`src/rtl/dbg_mode_ctrl_pkg.sv`:
```
// dbg_mode_ctrl_pkg
//   Shared definitions for the debug-mode entry/exit controller:
//   FSM state encoding, dcsr.cause codes and default parameters.
package dbg_mode_ctrl_pkg;

  localparam int          DBG_ADDR_WIDTH_DEFAULT = 32;
  localparam logic [31:0] DBG_ROM_ADDR_DEFAULT   = 32'h0000_0800;

  typedef enum logic [2:0] {
    ST_RUN    = 3'd0,
    ST_STEP   = 3'd1,
    ST_FLUSH  = 3'd2,
    ST_HALTED = 3'd3,
    ST_RESUME = 3'd4
  } dbg_state_e;

  // Encoding matches the architectural dcsr.cause field.
  typedef enum logic [2:0] {
    CAUSE_NONE    = 3'd0,
    CAUSE_EBREAK  = 3'd1,
    CAUSE_TRIGGER = 3'd2,
    CAUSE_HALTREQ = 3'd3,
    CAUSE_STEP    = 3'd4
  } dbg_cause_e;

endpackage

```
`src/rtl/dbg_mode_ctrl_cause_arb.sv`:
```
// dbg_mode_ctrl_cause_arb
//   Combinational priority encoder of debug-mode entry sources.
//   Ports:
//     detect_en     - controller is in RUN or STEP (entry sources are live)
//     step_mode     - controller is in STEP (retire counts as a halt source)
//     breakpoint, ebreak_ex, dcsr_ebreakm, haltreq, instr_retire - sources
//     enter         - some entry condition is present this cycle
//     cause         - winning cause code
//     use_pc_next   - dpc must capture pc_next instead of pc_ex
module dbg_mode_ctrl_cause_arb
  import dbg_mode_ctrl_pkg::*;
(
  input  logic       detect_en,
  input  logic       step_mode,
  input  logic       breakpoint,
  input  logic       ebreak_ex,
  input  logic       dcsr_ebreakm,
  input  logic       haltreq,
  input  logic       instr_retire,
  output logic       enter,
  output dbg_cause_e cause,
  output logic       use_pc_next
);

  // NOTE: every output gets a default before the priority chain so no path
  // leaves a signal unassigned; that is what keeps this block latch-free.
  always_comb begin
    enter       = 1'b0;
    cause       = CAUSE_NONE;
    use_pc_next = 1'b0;
    if (detect_en) begin
      // Trigger outranks everything, including a step retiring in the same
      // cycle: the triggering instruction must not execute.
      if (breakpoint) begin
        enter = 1'b1;
        cause = CAUSE_TRIGGER;
      end else if (ebreak_ex && dcsr_ebreakm) begin
        enter = 1'b1;
        cause = CAUSE_EBREAK;
      end else if (haltreq) begin
        enter = 1'b1;
        cause = CAUSE_HALTREQ;
      end else if (step_mode && instr_retire) begin
        enter       = 1'b1;
        cause       = CAUSE_STEP;
        use_pc_next = 1'b1;
      end
    end
  end

endmodule

```
`src/rtl/dbg_mode_ctrl.sv`:
```
// dbg_mode_ctrl
//   Debug-mode entry/exit controller. Arbitrates halt sources, flushes the
//   pipeline, redirects fetch to the debug ROM, owns dbg_mode, captures dpc
//   and dcsr.cause, and resumes execution at dpc.
//   Ports:
//     cpu_clk, cpu_rst           - core clock, async active-high reset
//     breakpoint, ebreak_ex, dcsr_ebreakm, haltreq, dcsr_step - halt sources
//     resumereq, dret_ex         - resume sources
//     pc_ex, pc_next, instr_retire, pipe_idle - pipeline status
//     dpc_wr_en, dpc_wr_data     - CSR write port to dpc (HALTED only)
//     dbg_mode, halted           - mode/state indications
//     flush, redirect_valid, redirect_pc, resumeack - one-cycle pulses
//     dpc, dcsr_cause            - debug CSR contents
module dbg_mode_ctrl
  import dbg_mode_ctrl_pkg::*;
#(
  parameter int                    ADDR_WIDTH   = DBG_ADDR_WIDTH_DEFAULT,
  parameter logic [ADDR_WIDTH-1:0] DBG_ROM_ADDR = DBG_ROM_ADDR_DEFAULT[ADDR_WIDTH-1:0]
) (
  input  logic                  cpu_clk,
  input  logic                  cpu_rst,
  input  logic                  breakpoint,
  input  logic                  ebreak_ex,
  input  logic                  dcsr_ebreakm,
  input  logic                  dcsr_step,
  input  logic                  haltreq,
  input  logic                  resumereq,
  input  logic                  dret_ex,
  input  logic [ADDR_WIDTH-1:0] pc_ex,
  input  logic [ADDR_WIDTH-1:0] pc_next,
  input  logic                  instr_retire,
  input  logic                  pipe_idle,
  input  logic                  dpc_wr_en,
  input  logic [ADDR_WIDTH-1:0] dpc_wr_data,
  output logic                  dbg_mode,
  output logic                  halted,
  output logic                  flush,
  output logic                  redirect_valid,
  output logic [ADDR_WIDTH-1:0] redirect_pc,
  output logic                  resumeack,
  output logic [ADDR_WIDTH-1:0] dpc,
  output logic [2:0]            dcsr_cause
);

  dbg_state_e state;
  logic       enter;
  dbg_cause_e arb_cause;
  logic       use_pc_next;
  logic       resume_ok;

  dbg_mode_ctrl_cause_arb u_cause_arb (
    .detect_en    (state == ST_RUN || state == ST_STEP),
    .step_mode    (state == ST_STEP),
    .breakpoint   (breakpoint),
    .ebreak_ex    (ebreak_ex),
    .dcsr_ebreakm (dcsr_ebreakm),
    .haltreq      (haltreq),
    .instr_retire (instr_retire),
    .enter        (enter),
    .cause        (arb_cause),
    .use_pc_next  (use_pc_next)
  );

  // A pending halt request wins over a resume; the resume is simply dropped.
  assign resume_ok = (resumereq || dret_ex) && !haltreq;

  // NOTE: sequential state uses non-blocking assignments only, so every
  // register samples pre-edge values regardless of statement order.
  always_ff @(posedge cpu_clk or posedge cpu_rst) begin
    if (cpu_rst) begin
      state          <= ST_RUN;
      dbg_mode       <= 1'b0;
      halted         <= 1'b0;
      flush          <= 1'b0;
      redirect_valid <= 1'b0;
      redirect_pc    <= '0;
      resumeack      <= 1'b0;
      dpc            <= '0;
      dcsr_cause     <= CAUSE_NONE;
    end else begin
      // Pulse outputs fall back to zero unless re-asserted below.
      flush          <= 1'b0;
      redirect_valid <= 1'b0;
      resumeack      <= 1'b0;
      unique case (state)
        ST_RUN, ST_STEP: begin
          if (enter) begin
            state      <= ST_FLUSH;
            flush      <= 1'b1;
            dbg_mode   <= 1'b1;
            dcsr_cause <= arb_cause;
            dpc        <= use_pc_next ? pc_next : pc_ex;
          end
        end
        ST_FLUSH: begin
          if (pipe_idle) begin
            state          <= ST_HALTED;
            redirect_valid <= 1'b1;
            redirect_pc    <= DBG_ROM_ADDR;
            halted         <= 1'b1;
          end
        end
        ST_HALTED: begin
          if (dpc_wr_en) begin
            dpc <= dpc_wr_data;
          end
          if (resume_ok) begin
            state          <= ST_RESUME;
            redirect_valid <= 1'b1;
            // Bypass so a same-cycle dpc write is the resume target.
            redirect_pc    <= dpc_wr_en ? dpc_wr_data : dpc;
            resumeack      <= 1'b1;
            dbg_mode       <= 1'b0;
            halted         <= 1'b0;
          end
        end
        ST_RESUME: begin
          state <= dcsr_step ? ST_STEP : ST_RUN;
        end
        default: begin
          state <= ST_RUN;
        end
      endcase
    end
  end

endmodule

```
`config.mk`:
```
export PLATFORM = ihp-sg13g2
export DESIGN_NAME = dbg_mode_ctrl
export DESIGN_NICKNAME = d
export VERILOG_FILES = /design/src/rtl/dbg_mode_ctrl_pkg.sv /design/src/rtl/dbg_mode_ctrl_cause_arb.sv /design/src/rtl/dbg_mode_ctrl.sv
export SDC_FILE = /design/constraint.sdc
export NUM_CORES = 1
export LEC_CHECK = 0
export BUFFER_PORTS_ARGS = -buffer_cell sg13g2_buf_4
export CAP_MARGIN = 20
export CORE_AREA = 24 24 189 192
export CTS_CLUSTER_SIZE = 8
export DETAILED_ROUTE_END_ITERATION = 12
export DIE_AREA = 0 0 213 216
export RECOVER_POWER = 50
export SLEW_MARGIN = 20
export SYNTH_ARGS = -nofsm -noshare
export SYNTH_HDL_FRONTEND = slang
export SYNTH_SLANG_ARGS = --single-unit
```
`constraint.sdc`:
```
create_clock -name cpu_clk -period 1.9 [get_ports cpu_clk]
set_clock_uncertainty 0.05 [all_clocks]
set_input_delay 0.095 -clock cpu_clk [delete_from_list [all_inputs] [get_ports cpu_clk]]
set_output_delay 0.095 -clock cpu_clk [all_outputs]
set_load 0.05 [all_outputs]
```
[Yosys cells after proc, flatten, opt, wreduce, memory -nomap -nowiden]
Index checks and enable logic that the tools add are counted.
Storage, ports and cells
  output and inout bits: 72
  input port bits: 108
  flip-flop bits (word level): 75
  word-level logic and storage cells: 68
Operators by class
  reductions and logical operators: 15
  equality and inequality tests: 7
  muxes and demuxes: 37
Operator list (number)
  $mux W32: 5
  $pmux W32 S2: 2
  $mux W3: 8
  $mux W1: 18
  $pmux W3 S4: 1
  $reduce_and A3 Y1: 3
  $eq A3 B2 Y1 const B: 2
  $ne A2 B2 Y1 const B: 3
  $pmux W1 S2: 3
  $reduce_and A2 Y1: 2
  $reduce_bool A2 Y1: 2
  $eq A3 B1 Y1 const B: 1
  $eq A3 B3 Y1 const B: 1
  $logic_and A1 B1 Y1: 3
  $logic_not A3 Y1: 1
  $logic_or A1 B1 Y1: 2
  $reduce_or A2 Y1: 1
  $logic_not A1 Y1: 1

[Depth between registers and ports, before layout]
Gate-level depths: netlist (run 1).
  depth after elaboration: 10
  depth in mapped cells: 8

[Hierarchy]
A second synthesis (run 1) with hierarchy kept.
Second synthesis, totals
  cells, all modules: 384
  area total of the unflattened synthesis: 7092.5 um^2
By module, submodules not included
  dbg_mode_ctrl: cells each 373, instances 1, sequential area each 3674.2 um^2, area an instance 6989.0 um^2
  dbg_mode_ctrl_cause_arb: cells each 11, instances 1, sequential area each 0.0 um^2, area an instance 103.4 um^2

[Worst setup path before layout (run 1)]
OpenSTA, ideal clock, no wires.
  path type: reg2reg
  start point: register state[1]
  end point: register dpc[10]
  setup time: 128 ps
  arrival time: 994 ps
  data required time: 1722 ps
  stages on the path, launching flop included: 8
  path slack: 728 ps
  path buffers: 3
  period minus slack after synthesis: 1172 ps
  cells stage by stage: dfrbpq_1 buf_8 or2_1 buf_4 nor4_2 buf_8 a221oi_1 o21ai_1
Between the ends
  word-level cells in the longest chain between the ends: 10
  elaborated cells on any way between the ends: 21
  those cells by class: eq/ne (3); mux (12); reduce/logical (6)
Ends and longest elaborated chain
  from (decl): line dbg_mode_ctrl.sv:45  | dbg_state_e state;
  from (signal assigned): line dbg_mode_ctrl.sv:118  | state <= dcsr_step ? ST_STEP : ST_RUN;
  $eq A3 B1 Y1: line dbg_mode_ctrl.sv:52, dbg_mode_ctrl.sv:53, dbg_mode_ctrl.sv:85
  $logic_and A1 B1 Y1: line dbg_mode_ctrl_cause_arb.sv:43  | end else if (step_mode && instr_retire) begin
  $mux W1: line dbg_mode_ctrl_cause_arb.sv:43
  $mux W1: line dbg_mode_ctrl_cause_arb.sv:40  | end else if (haltreq) begin
  $mux W1: line dbg_mode_ctrl_cause_arb.sv:37  | end else if (ebreak_ex && dcsr_ebreakm) begin
  $mux W1: line dbg_mode_ctrl_cause_arb.sv:34  | if (breakpoint) begin
  $mux W1: line dbg_mode_ctrl_cause_arb.sv:31  | if (detect_en) begin
  $mux W32: line dbg_mode_ctrl.sv:92  | dpc <= use_pc_next ? pc_next : pc_ex;
  $mux W32: line dbg_mode_ctrl.sv:87  | if (enter) begin
  $pmux W32 S2: line dbg_mode_ctrl.sv:85  | unique case (state)
  to (signal assigned): line dbg_mode_ctrl.sv:92
  to (signal assigned): line dbg_mode_ctrl.sv:105  | dpc <= dpc_wr_data;
  to (decl): line dbg_mode_ctrl.sv:41  | output logic [ADDR_WIDTH-1:0] dpc,
Parallel ways exist; a longest one is shown, timed or not. The select of a mux whose other input is x is not followed.
A chain may end at the register's enable or synchronous reset.

[Final worst setup path (run 1)]
  start point: register state[0]
  end point: register dpc[30]
The elaborated chain is that of the path after synthesis.

==> flow_metrics.py, run 1 <==
metrics = {
    "logic_synthesis": {
        "avgSynthCellArea_um2": 15.6,
        "synthesis.instances": 447,
        "netlist-cell-type-count": 25,
        "dominant_combinational_cell_family_by_area_after_synthesis": "compound AO/OA/AOI/OAI gates",
        "xor_and_xnor_fraction_of_the_mapped_netlist_area": 0,
        "netlist.area_leader.share": 0.527,
        "syn_area_um2": 6970,
        "synth.top_cells.by_area": "dfrbpq_1 (53%), o21ai_1 (13%), nand2_1 (10%), a221oi_1 (6.7%), nor2_1 (3.6%)",
        "synthSimpleGateAreaFrac": 0.171,
        "synth_compound_gate_area_share": 0.217,
        "ys_warn_count": 1,
        "synth_area_leader_cell": "dfrbpq_1",
        "muxShareOfSynthArea": 0.00807,
        "synth_nets": 555,
        "synth.ff_latch_count": 75,
        "synth.yosys.seq_area_share": 0.527,
    },
    "floorplanning": {
        "chipWidth_um": 213,
        "row_count": 43,
        "n_tap_cell": 0,
        "design.die.area_um2": 46000,
        "start_util": 0.260,
        "number_of_placed_i_o_pins": 180,
        "coreArea_um2": 26800,
        "dieHeight_um": 216,
    },
    "clock_tree": {
        "insertion_delay_ns": 0.29,
        "tritoncts_num_sinks": 75,
        "path_clk_slew_ns": 0.03,
        "ctsLongestPathBuffers": 2,
        "numCtsBuffers": 17,
        "cts_max_level": 4,
        "tritoncts_clock_tree": "done",
        "root_buffer": "buf_8",
    },
    "grt": {
        "grt_pass1_wl_um": 33700,
        "grt_antenna_before_repair": 0,
        "number_of_global_route_vias_before_repair": 4443,
        "grt_use_total": 0.0660,
        "grt_start_max_net_pins": 17,
        "globalRoute.totalOverflow": 0,
    },
    "finish": {
        "mostFrequentLayoutCell": "buf_4",
        "mostFrequentLayoutCells": "buf_4 (144), o21ai_1 (97), nand2_1 (96)",
        "area.growth.synth_to_final_pct": 62.1,
        "final_nets": 846,
        "insertedDiodeCount": 0,
        "utilization": 0.422,
        "drive_gt1_frac": 0.231,
    },
    "detailed_routing": {
        "viasPerCell": 5.73,
        "first_pass_iters": 4,
        "wire_per_inst_um": 30.9,
        "route.detailed.drc": 0,
        "ant_nets": 0,
        "num_vias": 4247,
        "route.final.wire_length_um": 22900,
        "dr.first_iter.drc_count": 272,
    },
    "outcome": {
        "outcome": "finished, violations left",
        "failed_checks": "fanout limit",
    },
    "sta": {
        "fin_worst_hold_slack_ns": 0.0211,
        "finalHoldViolCount": 0,
        "setup_total_negative_slack_ns": 0,
        "timing.fmax_mhz": 569,
        "max-slew-margin-rel": 0.823,
        "drv_slew": 0,
        "pins_over_their_fanout_limit": 1,
        "rsz0062_at_grt": "false",
        "worst_slack_ns": 0.144,
        "post_layout_minimum_cycle_time_ns": 1.76,
        "timing.final.crit_share": 0.924,
        "max_slew.worst_pin.slew_ns": 0.444,
        "setup_viol": 0,
    },
    "power": {
        "power_switching_share": 0.347,
        "share_seq_of_total_power": 0.391,
        "switchingPower_mw": 3.01,
        "intPower_mw": 5.66,
        "max-vdd-ir-drop_uv": 8490,
        "share_comb_of_total_power": 0.400,
        "clock_power_share": 0.209,
        "cellLeakagePower_nw": 1060,
        "power.density_cell_area_nw_per_um2": 767,
    },
    "setup_path": {
        "critical_path_required_ns": 2.01,
        "path_class": "flop to flop",
        "worstSetupEndpointType": "flop",
        "timing.critical_path.arrival_ns": 1.86,
        "crit_path_max_fanout": 8,
        "worst_setup_path_start_kind": "flop",
    },
    "job": {
        "maxCapViolations": 0,
    },
    "placed_design": {
        "hpwl_um": 18100,
        "post-place-ws_ns": 0.441,
        "portBuffers": 179,
        "globalplace.congestion": 0.573,
    },
    "hold_path": {
        "hold_class": "input port to flop",
    },
}
[metrics by stage]
stage                     area (µm²)  power [mW]  std cells
after floorplan                 6970        5.43        447
after global placement          9660        6.81        650
after detailed placement        9660        6.84        650
after CTS                      11500        8.95        739
after global routing           11300        9.10        741
final                          11300        8.66        741
[flip-flops by register name, summed over array words and instances, names as in the netlist]
| signal | count |
|---|---|
| dbg_mode | 1 |
| dcsr_cause | 3 |
| dpc | 32 |
| flush | 1 |
| halted | 1 |
| redirect_pc | 32 |
| redirect_valid | 1 |
| resumeack | 1 |
| state | 3 |
[path summary, 6_finish.rpt]
| path | start | end | slack, ns | depth (start not counted) |
|---|---|---|---|---|
| worst min register to register | redirect_pc[12]$_DFFE_PP0P_ | redirect_pc[12]$_DFFE_PP0P_ | 0.24 | 2 |
| worst max-delay path | state[0]$_DFFE_PP0P_ | dpc[30]$_DFFE_PP0P_ | 0.14 | 8 |
| worst max register to register | state[0]$_DFFE_PP0P_ | dpc[30]$_DFFE_PP0P_ | 0.14 | 8 |
| max in group asynchronous | cpu_rst | dcsr_cause[1]$_DFFE_PP0P_ | 1.05 | 4 |
| min in group asynchronous | cpu_rst | redirect_pc[29]$_DFFE_PP0P_ | 0.35 | 3 |
| worst min-delay path | dcsr_step | state[0]$_DFFE_PP0P_ | 0.02 | 4 |
[area by class of cell]
type	instances	area (µm²)
Clock buffer	17	749
Timing Repair Buffer	306	3890
Fill cell	1660	15500
Sequential cell	75	3670
Clock inverter	5	27.2
Inverter	36	196
Multi-Input combinational cell	302	2760
[what timing repair did]
item                       CTS  global route
resized for setup            0             4
hold endpoints to repair    36             0
setup buffers                0             2
setup endpoints to repair    0            21
hold buffers                67             0
[cells in the mapped netlist]
cell type  number
nor4_1          1
nor2b_1         5
o21ai_1        97
nand3b_1        1
nor2_1         35
mux2_1          2
a21oi_2         1
buf_4           1
nor4_2          1
a221oi_1       32
or2_1           3
a21o_1          7
nand3_1         1
and3_1          1
mux2_2          1
a22oi_1         1
buf_2          12
nand2b_1        7
a21oi_1         6
buf_1          17
inv_1          36
nor3_1          4
dfrbpq_1       75
nand2_1        96
buf_8           4
[power by group through the flow]
stage | sequential, mW | combinational, mW | clock, mW
after floorplan | 4.47 | 0.951 | 0
after global placement | 3.41 | 3.40 | 0
after detailed placement | 3.42 | 3.41 | 0
after CTS | 3.41 | 3.71 | 1.83
after global routing | 3.45 | 3.76 | 1.89
final | 3.38 | 3.47 | 1.81
[metal layers]
| metal | vias to the layer above | wire, µm | track usage |
|---|---|---|---|
| Metal2 | 1955 | 11600 | 0.160 |
| Metal1 | 2169 | - | - |
| Metal4 | 0 | 778 | 0 |
| Metal3 | 123 | 10500 | 0.109 |
| Metal5 | - | 0 | 0 |
[logic make-up after synthesis]
| logic type | after synthesis |
|---|---|
| and+or+nand+nor | 155 |
| AOI/OAI and AO/OA | 144 |
| DFF | 75 |
| buffers and inverters | 70 |
| muxes | 3 |
[worst max-delay path: stages, from the launching register on]
cell and delay, ns:
dfrbpq_1 0.18, buf_1 0.15, nand2_1 0.11, nor4_2 0.20
buf_2 0.16, buf_1 0.18, a221oi_1 0.13, dlygate4sd3_1 0.43
o21ai_1 0.04
Power figures use the tool's default switching activity.
==> inputs of run 2 (changes only) <==
--- a/config.mk
+++ b/config.mk
@@ -7,11 +7,12 @@
 export LEC_CHECK = 0
 export BUFFER_PORTS_ARGS = -buffer_cell sg13g2_buf_4
 export CAP_MARGIN = 20
-export CORE_AREA = 24 24 189 192
+export CORE_AREA = 24 24 169 172
 export CTS_CLUSTER_SIZE = 8
 export DETAILED_ROUTE_END_ITERATION = 12
-export DIE_AREA = 0 0 213 216
+export DIE_AREA = 0 0 193 196
 export RECOVER_POWER = 50
+export REMOVE_ABC_BUFFERS = 1
 export SLEW_MARGIN = 20
 export SYNTH_ARGS = -nofsm -noshare
 export SYNTH_HDL_FRONTEND = slang
==> constraint.sdc (replaced) <==
create_clock -name cpu_clk -period 1.8 [get_ports cpu_clk]
set_clock_uncertainty 0.05 [all_clocks]
set_input_delay 0.09 -clock cpu_clk [delete_from_list [all_inputs] [get_ports cpu_clk]]
set_output_delay 0.09 -clock cpu_clk [all_outputs]
set_load 0.05 [all_outputs]
==> flow_metrics.py, run 2 (synthesis gave the netlist of run 1 again) <==
metrics = {
    "setup_path": {
        "worstSetupEndpointType": "flop",
        "timing.critical_path.arrival_ns": 1.84,
        "worst_setup_path_start_kind": "input port",
        "crit_path_max_fanout": 8,
        "critical_path_required_ns": 1.92,
        "path_class": "input port to flop",
    },
    "sta": {
        "drv_slew": 0,
        "setup_total_negative_slack_ns": 0,
        "setup_viol": 0,
        "timing.fmax_mhz": 581,
        "rsz0062_at_grt": "false",
        "max-slew-margin-rel": 0.891,
        "post_layout_minimum_cycle_time_ns": 1.72,
        "max_slew.worst_pin.slew_ns": 0.273,
        "timing.final.crit_share": 0.956,
        "finalHoldViolCount": 0,
        "pins_over_their_fanout_limit": 1,
    },
    "detailed_routing": {
        "route.final.wire_length_um": 21600,
        "wire_per_inst_um": 28.9,
        "ant_nets": 0,
        "dr.first_iter.drc_count": 277,
        "viasPerCell": 5.59,
        "num_vias": 4176,
        "first_pass_iters": 4,
        "route.detailed.drc": 0,
    },
    "floorplanning": {
        "design.die.area_um2": 37800,
        "n_tap_cell": 0,
        "number_of_placed_i_o_pins": 180,
        "start_util": 0.335,
        "dieHeight_um": 196,
        "row_count": 38,
        "coreArea_um2": 20800,
        "chipWidth_um": 193,
    },
    "finish": {
        "final_nets": 852,
        "mostFrequentLayoutCells": "buf_4 (144), o21ai_1 (97), nand2_1 (96)",
        "insertedDiodeCount": 0,
        "multi_input_area_um2": 2760,
        "drive_gt1_frac": 0.232,
        "seqCellArea_um2": 3670,
        "mostFrequentLayoutCell": "buf_4",
        "fillCellCount": 1144,
        "biggestRegsByFlops": "dpc: 32 flops, redirect_pc: 32 flops",
        "utilization": 0.545,
        "finalNonFillerCells": 747,
        "area.growth.synth_to_final_pct": 62.8,
    },
    "outcome": {
        "outcome": "finished, violations left",
        "failed_checks": "fanout limit",
    },
    "power": {
        "share_seq_of_total_power": 0.391,
        "cellLeakagePower_nw": 695,
        "intPower_mw": 5.99,
        "max-vdd-ir-drop_uv": 9040,
        "switchingPower_mw": 3.16,
        "share_comb_of_total_power": 0.400,
        "power.density_cell_area_nw_per_um2": 807,
        "power_switching_share": 0.345,
        "clock_power_share": 0.209,
    },
    "clock_tree": {
        "ctsLongestPathBuffers": 2,
        "root_buffer": "buf_8",
        "tritoncts_num_sinks": 75,
        "insertion_delay_ns": 0.29,
        "tritoncts_clock_tree": "done",
        "cts_max_level": 4,
        "path_clk_slew_ns": 0.03,
        "numCtsBuffers": 17,
    },
    "placed_design": {
        "portBuffers": 179,
        "hpwl_um": 17300,
        "globalplace.congestion": 0.560,
        "place.detailed.instances": 658,
    },
    "job": {
        "maxCapViolations": 0,
    },
    "hold_path": {
        "hold_class": "input port to flop",
    },
    "grt": {
        "globalRoute.totalOverflow": 0,
        "grt_use_total": 0.0763,
        "grt_pass1_wl_um": 32300,
        "grt_start_max_net_pins": 17,
        "number_of_global_route_vias_before_repair": 4428,
        "grt_antenna_before_repair": 0,
    },
}
run 2: cell count changes in the layout (fill, tap and decap cells not counted), sizes merged:
cell,change
buf,+6
run 2: repair_timing:
action | 4_1_cts | 5_1_grt
setup endpoints to repair | 0 | 16
setup buffers | 0 | 0
gates resized for setup | 0 | 7
hold buffers | 67 | 0
endpoints found under the hold margin | 36 | 0
run 2: through the flow:
| step | cell area (µm²) | setup slack, ns | power [mW] | hold slack (ns) |
|---|---|---|---|---|
| floorplan | 6630 | -1.95 | 5.62 | 0.0987 |
| global placement | 9710 | 0.470 | 7.14 | 0.214 |
| detailed placement | 9710 | 0.395 | 7.18 | 0.216 |
| CTS | 11600 | 0.0506 | 9.42 | 0.00187 |
| global route | 11300 | 0.0000855 | 9.59 | 0.0189 |
| finish | 11300 | 0.0794 | 9.16 | 0.0225 |
run 2: final timing paths:
path,startpoint,depth (start not counted),to,slack (ns)
max in group asynchronous,cpu_rst,4,dpc[25]$_DFFE_PP0P_,0.94
worst max register to register,state[0]$_DFFE_PP0P_,9,dpc[29]$_DFFE_PP0P_,0.10
worst min register to register,redirect_pc[5]$_DFFE_PP0P_,2,redirect_pc[5]$_DFFE_PP0P_,0.24
min in group asynchronous,cpu_rst,2,dpc[5]$_DFFE_PP0P_,0.21
worst min-delay path,dpc_wr_data[3],5,redirect_pc[3]$_DFFE_PP0P_,0.02
worst max-delay path,haltreq,9,dpc[29]$_DFFE_PP0P_,0.08
run 2: power groups by stage:
stage | Clock [mW] | Combinational [mW] | Sequential (mW)
floorplan | 0 | 0.886 | 4.73
global placement | 0 | 3.54 | 3.60
detailed placement | 0 | 3.57 | 3.62
CTS | 1.94 | 3.88 | 3.60
global route | 2.01 | 3.94 | 3.64
finish | 1.92 | 3.66 | 3.58
run 2: routing by layer:
| layer | routed length, µm | global-route usage | part of all wire | up-vias |
|---|---|---|---|---|
| Metal3 | 9920 | 0.126 | 0.46 | 79 |
| Metal5 | 0 | 0 | 0 | - |
| Metal2 | 11200 | 0.185 | 0.52 | 1920 |
| Metal4 | 476 | 0 | 0.022 | 0 |
| Metal1 | - | - | - | 2177 |
run 2: area by class of cell:
type / count / share of cell area
Timing Repair Buffer: 312 / 0.347
Sequential cell: 75 / 0.324
Multi-Input combinational cell: 302 / 0.243
Clock buffer: 17 / 0.0660
Inverter: 36 / 0.0173
Clock inverter: 5 / 0.00240
run 2: worst max-delay path, cell delays in order:
cell           delay, ns
dlygate4sd3_1       0.36
buf_4               0.10
a21oi_1             0.16
a21oi_2             0.16
buf_1               0.18
buf_2               0.17
a221oi_1            0.16
dlygate4sd3_1       0.42
o21ai_1             0.04
==> inputs of run 3 (changes only) <==
--- a/config.mk
+++ b/config.mk
@@ -7,10 +7,11 @@
 export LEC_CHECK = 0
 export BUFFER_PORTS_ARGS = -buffer_cell sg13g2_buf_4
 export CAP_MARGIN = 20
-export CORE_AREA = 24 24 169 172
+export CORE_AREA = 24 24 154 189
 export CTS_CLUSTER_SIZE = 8
 export DETAILED_ROUTE_END_ITERATION = 12
-export DIE_AREA = 0 0 193 196
+export DIE_AREA = 0 0 178 213
+export MAX_ROUTING_LAYER = Metal4
 export RECOVER_POWER = 50
 export REMOVE_ABC_BUFFERS = 1
 export SLEW_MARGIN = 20
==> flow_metrics.py, run 3 (synthesis gave the netlist of run 1 again) <==
metrics = {
    "sta": {
        "setup_viol": 0,
        "fin_worst_hold_slack_ns": 0.0142,
        "finalHoldViolCount": 0,
        "setup_total_negative_slack_ns": 0,
        "pins_over_their_fanout_limit": 1,
        "timing.final.crit_share": 0.948,
        "timing.fmax_mhz": 586,
        "max-slew-margin-rel": 0.896,
        "rsz0062_at_grt": "false",
        "worst_slack_ns": 0.0939,
        "post_layout_minimum_cycle_time_ns": 1.71,
        "max_slew.worst_pin.slew_ns": 0.260,
        "drv_slew": 0,
    },
    "setup_path": {
        "cp_slowest_cell": "dlygate4sd3_1",
        "worst_setup_path_start_kind": "flop",
        "crit_path_max_fanout": 8,
        "crit_path_max_incr_delay_ns": 0.42,
        "setup.reg_to_reg.worst_slack_ns": 0.09,
        "critical_path.cell_chain": "or2_1 > a21oi_2 > buf_2 > buf_1 > a221oi_1 > dlygate4sd3_1 > o21ai_1",
        "path_class": "flop to flop",
        "timing.critical_path.arrival_ns": 1.82,
        "critical_path_required_ns": 1.92,
        "worstSetupEndpointType": "flop",
    },
    "finish": {
        "mostFrequentLayoutCells": "buf_4 (145), o21ai_1 (97), nand2_1 (96)",
        "final_nets": 851,
        "fillCellCount": 1138,
        "final_design_area_no_fill_um2": 11400,
        "mostFrequentLayoutCell": "buf_4",
        "biggestRegsByFlops": "dpc: 32 flops, redirect_pc: 32 flops",
        "utilization": 0.541,
        "drive_gt1_frac": 0.237,
        "finalNonFillerCells": 746,
        "area.growth.synth_to_final_pct": 63.6,
        "insertedDiodeCount": 0,
    },
    "floorplanning": {
        "coreArea_um2": 21100,
        "n_tap_cell": 0,
        "number_of_placed_i_o_pins": 180,
        "dieHeight_um": 213,
        "chipWidth_um": 178,
        "design.die.area_um2": 37900,
        "row_count": 43,
        "start_util": 0.331,
    },
    "grt": {
        "grt_use_total": 0.108,
        "grt_antenna_before_repair": 0,
        "grt_pass1_wl_um": 32500,
        "number_of_global_route_vias_before_repair": 4583,
        "globalRoute.totalOverflow": 0,
        "grt_start_max_net_pins": 17,
    },
    "power": {
        "share_seq_of_total_power": 0.389,
        "switchingPower_mw": 3.16,
        "cellLeakagePower_nw": 716,
        "intPower_mw": 6.00,
        "clock_power_share": 0.207,
        "power.density_cell_area_nw_per_um2": 804,
        "max-vdd-ir-drop_uv": 17400,
        "power_switching_share": 0.345,
        "share_comb_of_total_power": 0.404,
        "fin_total_pwr_mw": 9.17,
    },
    "placed_design": {
        "place.detailed.instances": 652,
        "post-place-ws_ns": 0.323,
        "portBuffers": 179,
        "hpwl_um": 17200,
        "globalplace.congestion": 0.725,
        "post_dp_cell_area_um2": 9680,
    },
    "outcome": {
        "failed_checks": "fanout limit",
        "outcome": "finished, violations left",
    },
    "job": {
        "maxCapViolations": 0,
    },
    "clock_tree": {
        "insertion_delay_ns": 0.30,
        "numCtsBuffers": 17,
        "cts_max_level": 4,
        "ctsLongestPathBuffers": 2,
        "tritoncts_clock_tree": "done",
        "path_clk_slew_ns": 0.03,
        "root_buffer": "buf_8",
        "tritoncts_num_sinks": 75,
    },
    "hold_path": {
        "hold_class": "input port to flop",
    },
    "detailed_routing": {
        "viasPerCell": 5.66,
        "dr.first_iter.drc_count": 237,
        "first_pass_iters": 4,
        "num_vias": 4226,
        "route.detailed.drc": 0,
        "route.final.wire_length_um": 21600,
        "wire_per_inst_um": 29.0,
        "ant_nets": 0,
    },
}
-- run 3: repair_timing --
item	in CTS	in global routing
setup endpoints to repair	0	23
hold endpoints to repair	38	3
hold buffers	69	3
setup buffers	0	0
gates resized for setup	0	9
-- run 3: layout make-up --
class | count | area (µm²) | share of cell area
clock buffer | 17 | 749 | 0.0657
clock inverter | 5 | 27.2 | 0.00239
inverter | 36 | 196 | 0.0172
multi-input combinational | 302 | 2770 | 0.243
sequential | 75 | 3670 | 0.322
timing repair buffer | 311 | 3990 | 0.350
-- run 3: power by group through the flow --
stage / Clock [mW] / Combinational [mW] / Sequential, mW
after global routing: 1.99 / 3.97 / 3.63
after CTS: 1.92 / 3.92 / 3.60
final: 1.90 / 3.70 / 3.57
after floorplan: 0 / 0.886 / 4.73
after detailed placement: 0 / 3.59 / 3.61
after global placement: 0 / 3.54 / 3.59
-- run 3: final timing paths --
path / startpoint / end / cells past startpoint
worst max-delay path: state[2]$_DFFE_PP0P_ / dpc[8]$_DFFE_PP0P_ / 7
worst min-delay path: dpc_wr_data[13] / redirect_pc[13]$_DFFE_PP0P_ / 5
worst max register to register: state[2]$_DFFE_PP0P_ / dpc[8]$_DFFE_PP0P_ / 7
worst min register to register: redirect_pc[22]$_DFFE_PP0P_ / redirect_pc[22]$_DFFE_PP0P_ / 2
max in group asynchronous: cpu_rst / dpc[21]$_DFFE_PP0P_ / 4
min in group asynchronous: cpu_rst / dpc[10]$_DFFE_PP0P_ / 2
-- run 3: critical path, delay by kind of cell, from the launching register on --
kind | cells | cell delay [ns]
buffers and inverters | 3 | 0.79
flip-flops | 1 | 0.22
AND/OR/NAND/NOR | 1 | 0.19
AO/OA/AOI/OAI | 3 | 0.34
-- run 3: metal layers --
| metal | up-vias | GRT usage | wire, µm | part of all wire |
|---|---|---|---|---|
| Metal5 | - | - | 0 | 0 |
| Metal4 | 0 | 0.00393 | 761 | 0.035 |
| Metal3 | 106 | 0.122 | 9500 | 0.44 |
| Metal2 | 1935 | 0.194 | 11300 | 0.52 |
| Metal1 | 2185 | - | - | - |
